**src/rtl/ram_arb_pkg.sv**
```systemverilog
// Shared types and constants for the two-master RAM arbiter.
//   arb_state_t : arbitration FSM state (no owner / locked owner 0 / locked owner 1)
//   master_id_t : master index carried with each issued read
//   rd_tag_t    : {valid, id} entry of the read-return tag pipeline
package ram_arb_pkg;

  localparam int NUM_MASTERS  = 2;
  localparam int DEF_MAX_HOLD = 16;

  typedef enum logic [1:0] {
    IDLE = 2'd0,
    OWN0 = 2'd1,
    OWN1 = 2'd2
  } arb_state_t;

  typedef logic master_id_t;

  typedef struct packed {
    logic       valid;
    master_id_t id;
  } rd_tag_t;

endpackage

```
**src/rtl/ram_rd_tag_pipe.sv**
```systemverilog
// Read-return tag pipeline: delays the {valid, id} tag of each issued read by
// DEPTH cycles so it lines up with the RAM's read data.
//   clk, rst_n : clock, asynchronous active-low clear (drops in-flight tags)
//   i_tag      : tag of the access issued this cycle
//   o_tag      : tag of the access issued DEPTH cycles ago
module ram_rd_tag_pipe
  import ram_arb_pkg::*;
#(
  parameter int DEPTH = 1
) (
  input  logic    clk,
  input  logic    rst_n,
  input  rd_tag_t i_tag,
  output rd_tag_t o_tag
);

  rd_tag_t [DEPTH-1:0] r_pipe;

  always_ff @(posedge clk or negedge rst_n) begin
    if (!rst_n) begin
      r_pipe <= '0;
    end else begin
      r_pipe[0] <= i_tag;
      for (int i = 1; i < DEPTH; i++) begin
        r_pipe[i] <= r_pipe[i-1];
      end
    end
  end

  assign o_tag = r_pipe[DEPTH-1];

endmodule

```
**src/rtl/ram_arbiter.sv**
```systemverilog
// Two-master arbiter for the single synchronous-read RAM port.
// Master 0 is the CPU, master 1 a loader/DMA. Round-robin between unlocked
// requests, locked bursts with a forced release after MAX_HOLD accesses, and
// read-valid steering back to the master that issued the read.
//   clk, rst          : clock, asynchronous active-low reset
//   m*_req/we/lock    : request, write(1)/read(0), keep ownership after access
//   m*_addr/wdata     : access address and write data
//   m*_gnt            : access driven onto the RAM pins this cycle
//   m*_rvalid/rdata   : read data return (rdata is shared, rvalid is steered)
//   ram_*             : RAM port
//
// state | meaning
// IDLE  | no owner, round-robin between requesters
// OWN0  | master 0 holds a locked burst, master 1 stalls
// OWN1  | master 1 holds a locked burst, master 0 stalls
module ram_arbiter
  import ram_arb_pkg::*;
#(
  parameter int AW       = 24,
  parameter int DW       = 16,
  parameter int RD_LAT   = 1,
  parameter int MAX_HOLD = DEF_MAX_HOLD
) (
  input  logic          clk,
  input  logic          rst,
  input  logic          m0_req,
  input  logic          m0_we,
  input  logic          m0_lock,
  input  logic [AW-1:0] m0_addr,
  input  logic [DW-1:0] m0_wdata,
  output logic          m0_gnt,
  output logic          m0_rvalid,
  output logic [DW-1:0] m0_rdata,
  input  logic          m1_req,
  input  logic          m1_we,
  input  logic          m1_lock,
  input  logic [AW-1:0] m1_addr,
  input  logic [DW-1:0] m1_wdata,
  output logic          m1_gnt,
  output logic          m1_rvalid,
  output logic [DW-1:0] m1_rdata,
  output logic [AW-1:0] ram_addr,
  output logic [DW-1:0] ram_wr_data,
  output logic          ram_wr_en,
  output logic          ram_rd_en,
  input  logic [DW-1:0] ram_rd_data
);

  localparam logic [7:0] HOLD_MAX = 8'(MAX_HOLD);

  arb_state_t r_state;
  master_id_t r_rr_last;
  logic [7:0] r_hold_cnt;

  logic       w_gnt0;
  logic       w_gnt1;
  logic       w_any;
  master_id_t w_win;
  logic       w_lock;
  logic       w_we;
  logic [7:0] w_hold_next;
  rd_tag_t    w_tag_in;
  rd_tag_t    w_tag_out;

  // Grants are gated by rst so the RAM pins stay quiet while reset is held.
  always_comb begin
    w_gnt0 = 1'b0;
    w_gnt1 = 1'b0;
    if (rst) begin
      case (r_state)
        IDLE: begin
          // On contention the master that did not win last time goes first.
          w_gnt0 = m0_req & (~m1_req | r_rr_last);
          w_gnt1 = m1_req & (~m0_req | ~r_rr_last);
        end
        OWN0:    w_gnt0 = m0_req;
        OWN1:    w_gnt1 = m1_req;
        default: ;
      endcase
    end
  end

  assign w_any       = w_gnt0 | w_gnt1;
  assign w_win       = w_gnt1;
  assign w_lock      = w_gnt1 ? m1_lock : m0_lock;
  assign w_we        = w_gnt1 ? m1_we : m0_we;
  assign w_hold_next = r_hold_cnt + 8'd1;

  assign m0_gnt      = w_gnt0;
  assign m1_gnt      = w_gnt1;
  assign ram_addr    = w_gnt0 ? m0_addr  : (w_gnt1 ? m1_addr  : '0);
  assign ram_wr_data = w_gnt0 ? m0_wdata : (w_gnt1 ? m1_wdata : '0);
  assign ram_wr_en   = w_any & w_we;
  assign ram_rd_en   = w_any & ~w_we;

  always_ff @(posedge clk or negedge rst) begin
    if (!rst) begin
      r_state    <= IDLE;
      r_rr_last  <= 1'b1;
      r_hold_cnt <= 8'd0;
    end else begin
      case (r_state)
        IDLE: begin
          if (w_any) begin
            r_rr_last <= w_win;
            if (w_lock) begin
              r_state    <= w_win ? OWN1 : OWN0;
              r_hold_cnt <= 8'd1;
            end
          end
        end
        OWN0, OWN1: begin
          if (w_any) begin
            r_rr_last <= w_win;
            // Forced release keeps rr_last on the owner, so a waiting master wins next.
            if (!w_lock || w_hold_next == HOLD_MAX) begin
              r_state    <= IDLE;
              r_hold_cnt <= 8'd0;
            end else begin
              r_hold_cnt <= w_hold_next;
            end
          end else begin
            // Owner dropped its request: give up ownership, one bubble.
            r_state    <= IDLE;
            r_hold_cnt <= 8'd0;
          end
        end
        default: begin
          r_state    <= IDLE;
          r_hold_cnt <= 8'd0;
        end
      endcase
    end
  end

  assign w_tag_in = '{valid: ram_rd_en, id: w_win};

  ram_rd_tag_pipe #(
    .DEPTH(RD_LAT)
  ) u_tag_pipe (
    .clk  (clk),
    .rst_n(rst),
    .i_tag(w_tag_in),
    .o_tag(w_tag_out)
  );

  assign m0_rvalid = w_tag_out.valid & (w_tag_out.id == 1'b0);
  assign m1_rvalid = w_tag_out.valid & (w_tag_out.id == 1'b1);
  assign m0_rdata  = ram_rd_data;
  assign m1_rdata  = ram_rd_data;

endmodule

```
**config.mk**
```make
export PLATFORM = ihp-sg13g2
export DESIGN_NAME = ram_arbiter
export DESIGN_NICKNAME = d
export VERILOG_FILES = /design/src/rtl/ram_arb_pkg.sv /design/src/rtl/ram_rd_tag_pipe.sv /design/src/rtl/ram_arbiter.sv
export SDC_FILE = /design/constraint.sdc
export NUM_CORES = 1
export LEC_CHECK = 0
export BUFFER_PORTS_ARGS = -buffer_cell sg13g2_buf_2
export CORE_UTILIZATION = 35
export DETAILED_ROUTE_END_ITERATION = 16
export PLACE_DENSITY = 0.82
export SYNTH_ARGS = -nofsm -noshare
export SYNTH_HDL_FRONTEND = slang
export SYNTH_SLANG_ARGS = --single-unit
```
**constraint.sdc**
```tcl
create_clock -name clk -period 1.8 [get_ports clk]
set_clock_uncertainty 0.2 [all_clocks]
set_input_delay 0.36 -clock clk [delete_from_list [all_inputs] [get_ports clk]]
set_output_delay 0.36 -clock clk [all_outputs]
set_load 0.01 [all_outputs]
```
==> flow_metrics.env, run 1 <==
export IMPL_outcome="finished clean"
export IMPL_io_buffers=133
export IMPL_layout_nets=425
export IMPL_die_w_um=116
export IMPL_avgSynthCellArea_um2=11.2
export IMPL_area_growth_pct=51.4
export IMPL_r2r_cells=8
export IMPL_slew_headroom=0.894
export IMPL_cts_resized=0
export IMPL_clock_sinks=13
export IMPL_drtAntennaViolNets=0
export IMPL_ys_flop_type="dfrbpq_1"
export IMPL_r2r_slack_ns=0.32
export IMPL_taps=0
export IMPL_tightest_slew_ns=0.267
export IMPL_drt_wl_total_um=8160
export IMPL_power_density_mw_per_mm2=253
export IMPL_power_leakage_nw=185
export IMPL_numCtsBuffers=3
export IMPL_worstHoldStart="r_hold_cnt[3]$_DFFE_PN0P_"
export IMPL_hold_end="r_hold_cnt[3]$_DFFE_PN0P_"
export IMPL_ir_worst_vdd_mv=1.57
export IMPL_tns_ns=0
export IMPL_die_y_um=116
export IMPL_root_buffer="buf_4"
export IMPL_fin_util=0.570
export IMPL_hold_depth=2
export IMPL_worstSetupPathType="input port to output port"
export IMPL_fin_crit_sh=0.954
export IMPL_fill_cells=362
export IMPL_yosys_top_cells_count="43 x inv_1, 42 x a22oi_1, 42 x buf_1"
export IMPL_ys_seq_elements=13
export IMPL_cts_hold_buffers=0
export IMPL_syn_area_mm2=0.00228
export IMPL_start_util=0.377
export IMPL_synth_nets=307
export IMPL_min_path_type="register to register"
export IMPL_die_area_mm2=0.0134
export IMPL_finalWeightedCongestion=0.584
export IMPL_initialDrtViolationCount=123
export IMPL_start_kind="input port"
export IMPL_worstPathMaxFanout=5
export IMPL_wl_metal3_um=3120
export IMPL_grt_pass1_wl_um=12100
export IMPL_via_count=1752
export IMPL_synthTopCellsByArea="dfrbpq_1 28%, a22oi_1 20%, buf_1 13%, inv_1 10%, nand3b_1 3.3%"
export IMPL_dp_cells=316
export IMPL_power_w=0.000875
export IMPL_wl_metal4_um=442
export IMPL_grt_use_total=0.0803
export IMPL_endpoint_kind="output port"
export IMPL_synth_seq_area_share=0.279
export IMPL_arrival_ns=1.16
export IMPL_synth_top_area_frac=0.279
export IMPL_r2r_start="r_state[0]$_DFFE_PN0P_"
export IMPL_num_io_pins=182
export IMPL_setup_viol_count_final=0
export IMPL_clk_latency_ns=0.17
export IMPL_rsz0062_at_grt="false"
export IMPL_grt_max_degree=9
export IMPL_core_mm2=0.00606
export IMPL_r2r_end="r_hold_cnt[4]$_DFFE_PN0P_"
export IMPL_grt_overflow=0
export IMPL_clockBufferDepth=2
export IMPL_stdcell_count=320
export IMPL_synth_most_common_cell="inv_1"
export IMPL_ys_types=27
export IMPL_path_clk_slew_ns=0.05
export IMPL_slew_viol_final=0
export IMPL_netlist_instances=203
export IMPL_drv_fanout=0
export IMPL_avgRoutedWirePerCell_um=25.5
export IMPL_hpwl_um=7250
export IMPL_drc=0
export IMPL_n_antenna_cell=0
export IMPL_synth_warnings=1
export IMPL_grt_pass1_vias=1760
export IMPL_drive_above_1_share=0.466
export IMPL_htreeDepth=1
export IMPL_wl_metal2_um=4600
export IMPL_layout_min_cycle_time_ns=1.72
export IMPL_cts_tree="built"
export IMPL_critPathRequiredTime_ns=1.24
export IMPL_cts_setup_buffers=0
export IMPL_via_per_inst=5.48
export IMPL_timing_fmax_mhz=582
export IMPL_synth_largest_area_cell="dfrbpq_1"
export IMPL_cap_violations=0
export IMPL_antenna_found_initial=0
export IMPL_drtPass1Iterations=4
export IMPL_hold_viol_final=0
export IMPL_num_rows=20
worst max path at each step:
stage,start,to
floorplan,rst,ram_wr_data[10]
global placement,m0_req,ram_wr_en
detailed placement,m0_req,ram_addr[11]
CTS,m0_req,ram_addr[11]
global route,m0_req,ram_wr_en
finish,m0_req,ram_addr[11]
critical path: stages:
cell and delay (ns):
buf_2 0.05, nor2b_2 0.11, and3_1 0.20, buf_2 0.14
buf_1 0.11, a22oi_1 0.07, inv_1 0.04, buf_2 0.08
sequential cells by signal, summed over array words and instances (netlist names):
register	flops
r_hold_cnt	8
u_tag_pipe.o_tag	2
r_rr_last	1
r_state	2
cells by family after synthesis:
group / count (synthesis) / synth area share
buffers and inverters: 88 / 0.253
AO/OA/AOI/OAI: 59 / 0.280
AND/OR/NAND/NOR: 41 / 0.175
flip-flops: 13 / 0.279
XOR/XNOR: 2 / 0.0127
metrics by stage:
| step | area, um^2 | worst slack (ns) | hold slack [ns] |
|---|---|---|---|
| 2_1_floorplan | 2280 | 0.236 | 0.0849 |
| 3_3_place_gp | 3410 | 0.116 | 0.0962 |
| 3_5_place_dp | 3410 | 0.0859 | 0.104 |
| 4_1_cts | 3450 | 0.0871 | 0.117 |
| 5_1_grt | 3450 | 0.00386 | 0.148 |
| 6_report | 3450 | 0.0823 | 0.111 |
where the power goes:
group,internal (W),switching [W]
sequential,0.000423,0.0000182
clock,0.0000631,0.0000607
combinational,0.000161,0.000148
per-layer routing:
metal	share of wire	GRT usage	vias up
Metal1	-	-	899
Metal4	0.054	0.00455	0
Metal5	0	0	-
Metal3	0.38	0.108	79
Metal2	0.56	0.225	774
cell usage in the layout (no fill, tap or decap), drive strengths merged:
master  synthesis  layout
and2            2       2
dfrbpq         13      13
nor2b           2       2
a22oi          42      42
nand2           9       9
nor2            4       4
xnor2           2       2
a21oi           6       6
or3             3       3
o21ai           5       5
nand3           7       7
nor3            1       1
or2             1       1
inv            43      44
nand4           1       1
nand3b          6       6
buf            45     161
nor4            2       2
a221oi          1       1
nand2b          1       1
and4            1       1
a21o            5       5
and3            1       1
area by class of cell:
| cell class | count | area [um^2] | area share |
|---|---|---|---|
| repair buffers | 158 | 1470 | 0.424 |
| multi-input cells | 102 | 1070 | 0.309 |
| flip-flops and latches | 13 | 637 | 0.184 |
| inverters | 43 | 234 | 0.0678 |
| clock buffers | 3 | 43.5 | 0.0126 |
| clock inverters | 1 | 5.44 | 0.00158 |
No activity file was read; power rests on OpenSTA's default activity.
==> run 2, diff against run 1 <==
Settings changed: CORE_UTILIZATION 35 to 36, CTS_BUF_LIST set to sg13g2_buf_4 sg13g2_buf_8, PLACE_DENSITY 0.82 to 0.84, SYNTH_HIERARCHICAL set to 1.
==> flow_metrics.env, run 2 <==
export IMPL_outcome="finished clean"
export IMPL_cap_violations=0
export IMPL_via_per_inst=5.47
export IMPL_ys_seq_elements=13
export IMPL_synth_top_area_frac=0.279
export IMPL_fin_area_mm2=0.00345
export IMPL_power_leakage_nw=183
export IMPL_layout_common_cells="143 x buf_2, 47 x inv_1, 41 x a22oi_1, 14 x buf_1, 13 x dfrbpq_1"
export IMPL_grt_overflow=0
export IMPL_worstHoldStart="r_hold_cnt[3]$_DFFE_PN0P_"
export IMPL_startpoint="m0_req"
export IMPL_ir_worst_vdd_mv=2.22
export IMPL_num_io_pins=182
export IMPL_r2r_start="r_state[0]$_DFFE_PN0P_"
export IMPL_tightest_slew_ns=0.290
export IMPL_stdcell_count=325
export IMPL_clk_latency_ns=0.17
export IMPL_die_area_mm2=0.0131
export IMPL_htreeDepth=1
export IMPL_die_w_um=115
export IMPL_fill_cells=347
export IMPL_n_antenna_cell=0
export IMPL_synth_nets=309
export IMPL_min_path_type="register to register"
export IMPL_drtAntennaViolNets=0
export IMPL_largest_reg_flops=8
export IMPL_die_y_um=115
export IMPL_numCtsBuffers=3
export IMPL_tns_ns=0
export IMPL_grt_max_degree=9
export IMPL_clock_sinks=13
export IMPL_avgRoutedWirePerCell_um=25.2
export IMPL_via_count=1778
export IMPL_wl_metal4_um=231
export IMPL_wl_metal3_um=3380
export IMPL_drtPass1Iterations=4
export IMPL_r2r_slack_ns=0.38
export IMPL_ys_flop_type="dfrbpq_1"
export IMPL_cts_setup_buffers=0
export IMPL_endpoint_kind="output port"
export IMPL_area_growth_pct=51.2
export IMPL_synthTopCellsByArea="dfrbpq_1 28%, a22oi_1 20%, buf_1 13%, inv_1 11%, nand3_1 4.0%"
export IMPL_io_buffers=133
export IMPL_fin_crit_sh=0.946
export IMPL_placedInstanceArea_mm2=0.00339
export IMPL_hold_viol_final=0
export IMPL_grt_pass1_vias=1809
export IMPL_syn_area_mm2=0.00228
export IMPL_critPathRequiredTime_ns=1.24
export IMPL_slew_viol_final=0
export IMPL_yosys_top_cells_count="46 x inv_1, 42 x buf_1, 41 x a22oi_1"
export IMPL_clockBufferDepth=2
export IMPL_ys_types=27
export IMPL_start_kind="input port"
export IMPL_core_mm2=0.00599
export IMPL_num_rows=20
export IMPL_hpwl_um=7230
export IMPL_layout_min_cycle_time_ns=1.70
export IMPL_synth_most_common_cell="inv_1"
export IMPL_setup_viol_count_final=0
export IMPL_wl_metal2_um=4570
export IMPL_dp_cells=321
export IMPL_whs_ns=0.115
export IMPL_taps=0
export IMPL_synth_warnings=4
export IMPL_path_clk_slew_ns=0.04
export IMPL_netlist_instances=205
export IMPL_antenna_found_initial=0
export IMPL_layout_nets=430
export IMPL_power_density_mw_per_mm2=254
export IMPL_worstSetupPathType="input port to output port"
export IMPL_arrival_ns=1.14
export IMPL_cts_tree="built"
export IMPL_grt_pass1_wl_um=12100
export IMPL_worstPathMaxFanout=8
export IMPL_slew_headroom=0.884
export IMPL_rsz0062_at_grt="false"
export IMPL_drt_wl_total_um=8190
export IMPL_drc=0
export IMPL_synth_seq_area_share=0.279
export IMPL_layout_commonest_cell="buf_2"
export IMPL_initialDrtViolationCount=75
export IMPL_avgSynthCellArea_um2=11.1
export IMPL_grt_use_total=0.0854
export IMPL_max_flop_register="r_hold_cnt"
export IMPL_finalWeightedCongestion=0.591
export IMPL_timing_fmax_mhz=587
export IMPL_start_util=0.381
export IMPL_synth_largest_area_cell="dfrbpq_1"
export IMPL_root_buffer="buf_4"
export IMPL_drv_fanout=0
export IMPL_drive_above_1_share=0.465
-- run 2: logic make-up (layout without fill, tap and decap cells) --
kind of cell | count (synthesis) | after routing | synth area share
DFF | 13 | 13 | 0.279
xor gates and xnor gates | 3 | 3 | 0.0191
AOI/OAI and AO/OA | 54 | 54 | 0.256
buffers and inverters | 90 | 210 | 0.256
and+or+nand+nor | 45 | 45 | 0.189
-- run 2: critical path, stage by stage --
cell and delay (ns):
buf_2 0.05, nor2b_2 0.12, and3_1 0.16, buf_2 0.13
buf_4 0.13, a22oi_1 0.06, inv_1 0.04, buf_2 0.08
-- run 2: final timing paths --
path | depth (start not counted) | end
min in group asynchronous | 2 | u_tag_pipe/o_tag[1]$_DFF_PN0_
hold / removal | 2 | r_hold_cnt[3]$_DFFE_PN0P_
setup / recovery | 8 | ram_addr[1]
max in group asynchronous | 3 | r_hold_cnt[7]$_DFFE_PN0P_
hold reg to reg | 2 | r_hold_cnt[3]$_DFFE_PN0P_
setup reg to reg | 7 | r_hold_cnt[4]$_DFFE_PN0P_
-- run 2: repair_timing --
| item | in CTS | in global routing |
|---|---|---|
| gates resized for setup | 0 | 5 |
| hold buffers | 0 | 0 |
| endpoints found under the setup margin | 0 | 21 |
-- run 2: through the flow --
step,util,power [W],worst slack (ns)
2_1_floorplan,-,0.000597,0.222
6_report,0.576,0.000875,0.0978
3_5_place_dp,0.565,0.000753,0.0306
3_3_place_gp,0.565,0.000745,0.0683
4_1_cts,0.574,0.000874,0.0279
5_1_grt,0.576,0.000918,0.00419
-- run 2: cell type report --
| type | count | area (um^2) | area share |
|---|---|---|---|
| clock inverter | 1 | 5.44 | 0.00158 |
| inverter | 46 | 250 | 0.0726 |
| multi-input combinational | 102 | 1060 | 0.307 |
| clock buffer | 3 | 43.5 | 0.0126 |
| timing repair buffer | 160 | 1450 | 0.421 |
| sequential | 13 | 637 | 0.185 |
-- run 2: routing by layer --
layer | up-vias | global-route usage | part of all wire
Metal1 | 913 | - | -
Metal2 | 810 | 0.223 | 0.56
Metal3 | 55 | 0.128 | 0.41
Metal4 | 0 | 0.00258 | 0.028
Metal5 | - | 0 | 0
-- run 2: where the power goes --
group / total [W] / internal [W] / switching [W]
clock network: 0.000122 / 0.0000631 / 0.0000587
logic: 0.000311 / 0.000156 / 0.000155
registers: 0.000442 / 0.000424 / 0.0000181
total: 0.000875 / 0.000642 / 0.000232
==> run 3, diff against run 2 <==
Settings changed: SYNTH_HIERARCHICAL 1 to not set.
==> flow_metrics.env, run 3 (same netlist as run 1, synthesis figures left out) <==
export IMPL_setup_viol_count_final=0
export IMPL_layout_min_cycle_time_ns=1.74
export IMPL_drt_wl_total_um=8410
export IMPL_tns_ns=0
export IMPL_cts_setup_buffers=0
export IMPL_drtAntennaViolNets=0
export IMPL_taps=0
export IMPL_power_leakage_nw=184
export IMPL_worstPathMaxFanout=7
export IMPL_layout_common_cells="140 x buf_2, 44 x inv_1, 42 x a22oi_1, 15 x buf_1, 13 x dfrbpq_1"
export IMPL_min_path_type="register to register"
export IMPL_core_mm2=0.00599
export IMPL_drtPass1Iterations=4
export IMPL_fin_area_mm2=0.00341
export IMPL_numCtsBuffers=3
export IMPL_clock_sinks=13
export IMPL_p_sw_w=0.000230
export IMPL_cts_hold_buffers=0
export IMPL_tightest_slew_ns=0.307
export IMPL_power_density_mw_per_mm2=255
export IMPL_clk_latency_ns=0.17
export IMPL_root_buffer="buf_4"
export IMPL_antenna_found_initial=0
export IMPL_cpPeakStageDelay_ns=0.18
export IMPL_largest_reg_flops=8
export IMPL_p_int_w=0.000641
export IMPL_clkPwrFrac=0.140
export IMPL_drc=0
export IMPL_finalWeightedCongestion=0.595
export IMPL_n_antenna_cell=0
export IMPL_timing_fmax_mhz=575
export IMPL_placedInstanceArea_mm2=0.00336
export IMPL_whs_ns=0.126
export IMPL_grt_pass1_vias=1703
export IMPL_critPathRequiredTime_ns=1.24
export IMPL_drv_fanout=0
export IMPL_hold_viol_final=0
export IMPL_grt_overflow=0
export IMPL_start_util=0.381
export IMPL_crit_buf_inv=5
export IMPL_num_io_pins=182
export IMPL_io_buffers=133
export IMPL_avgRoutedWirePerCell_um=26.4
export IMPL_slew_headroom=0.877
export IMPL_via_count=1727
export IMPL_layout_commonest_cell="buf_2"
export IMPL_path_clk_slew_ns=0.04
export IMPL_cts_resized=0
export IMPL_fin_crit_sh=0.966
export IMPL_initialDrtViolationCount=89
export IMPL_grt_use_total=0.0868
export IMPL_htreeDepth=1
export IMPL_layout_nets=424
export IMPL_max_flop_register="r_hold_cnt"
export IMPL_die_w_um=115
export IMPL_rsz0062_at_grt="false"
export IMPL_die_y_um=115
export IMPL_endpoint_kind="output port"
export IMPL_cp_top_family="buffers and inverters"
export IMPL_clockBufferDepth=2
export IMPL_num_rows=20
export IMPL_grt_max_degree=9
export IMPL_area_growth_pct=49.6
export IMPL_slew_viol_final=0
export IMPL_start_kind="input port"
export IMPL_hpwl_um=7510
export IMPL_swShare=0.264
export IMPL_pwr_share_comb=0.351
export IMPL_via_per_inst=5.41
export IMPL_outcome="finished clean"
export IMPL_seq_power_share=0.509
export IMPL_worst_path_most_repeated_cell="buf_2"
export IMPL_cts_tree="built"
export IMPL_crit_slowest_cell="and3_1"
export IMPL_cap_violations=0
export IMPL_drive_above_1_share=0.461
export IMPL_ir_worst_vdd_mv=1.69
export IMPL_arrival_ns=1.18
export IMPL_worstSetupPathType="input port to output port"
export IMPL_grt_pass1_wl_um=12400
export IMPL_path_cells="buf_2 -> nor2b_2 -> and3_1 -> buf_2 -> buf_2 -> a22oi_1 -> inv_1 -> buf_2"
export IMPL_fill_cells=345
export IMPL_die_area_mm2=0.0131
==> run 3: changes by cell type in the layout (fill, tap and decap cells not counted), moves of 2 or more <==
cell / previous run / this run
a21o_1: 3 / 5
buf_2: 143 / 140
buf_4: 5 / 3
inv_1: 47 / 44
nand3_1: 10 / 7
nand3b_1: 2 / 6
nand4_1: 6 / 1
or3_1: 0 / 3
or4_1: 2 / 0
==> run 3: final timing paths <==
kind | to | slack [ns] | from | cells after the start
worst max-delay path | ram_addr[19] | 0.06 | m0_req | 8
worst min-delay path | r_hold_cnt[3]$_DFFE_PN0P_ | 0.13 | r_hold_cnt[3]$_DFFE_PN0P_ | 2
worst max register to register | r_hold_cnt[3]$_DFFE_PN0P_ | 0.36 | r_state[0]$_DFFE_PN0P_ | 7
worst min register to register | r_hold_cnt[3]$_DFFE_PN0P_ | 0.13 | r_hold_cnt[3]$_DFFE_PN0P_ | 2
max in group asynchronous | r_state[1]$_DFFE_PN0P_ | 0.75 | rst | 3
min in group asynchronous | r_hold_cnt[5]$_DFFE_PN0P_ | 0.37 | rst | 2
==> run 3: worst reg2reg max path, delay by kind of cell (launching register included) <==
family	cells	stage delay (ns)
simple gates	3	0.36
flops	1	0.21
compound gates	2	0.22
buf+inv	2	0.33
==> run 3: metal layers <==
| metal | track usage | wire length, um | vias up |
|---|---|---|---|
| Metal1 | - | - | 896 |
| Metal4 | 0.00295 | 240 | 0 |
| Metal3 | 0.120 | 3250 | 53 |
| Metal2 | 0.239 | 4920 | 778 |
| Metal5 | 0 | 0 | - |
==> run 3: through the flow <==
stage,total power (W),cells,utilization,setup slack (ns)
4_1_cts,0.000873,319,0.569,0.0465
5_1_grt,0.000913,319,0.570,0.00250
3_3_place_gp,0.000743,315,0.561,0.0526
3_5_place_dp,0.000752,315,0.561,0.0554
6_report,0.000872,319,0.570,0.0617
2_1_floorplan,0.000598,203,-,0.236
==> run 3: layout make-up <==
type	count	area [um^2]	share of cell area
Multi-Input combinational cell	102	1070	0.313
Inverter	43	234	0.0685
Sequential cell	13	637	0.187
Timing Repair Buffer	157	1430	0.418
Clock inverter	1	5.44	0.00159
Clock buffer	3	43.5	0.0128
==> run 3: power by group through the flow <==
stage | logic [W] | clock network, W | registers, W
floorplan | 0.000156 | 0 | 0.000442
global placement | 0.000296 | 0 | 0.000447
detailed placement | 0.000304 | 0 | 0.000448
CTS | 0.000304 | 0.000126 | 0.000443
global route | 0.000332 | 0.000134 | 0.000447
finish | 0.000306 | 0.000122 | 0.000443
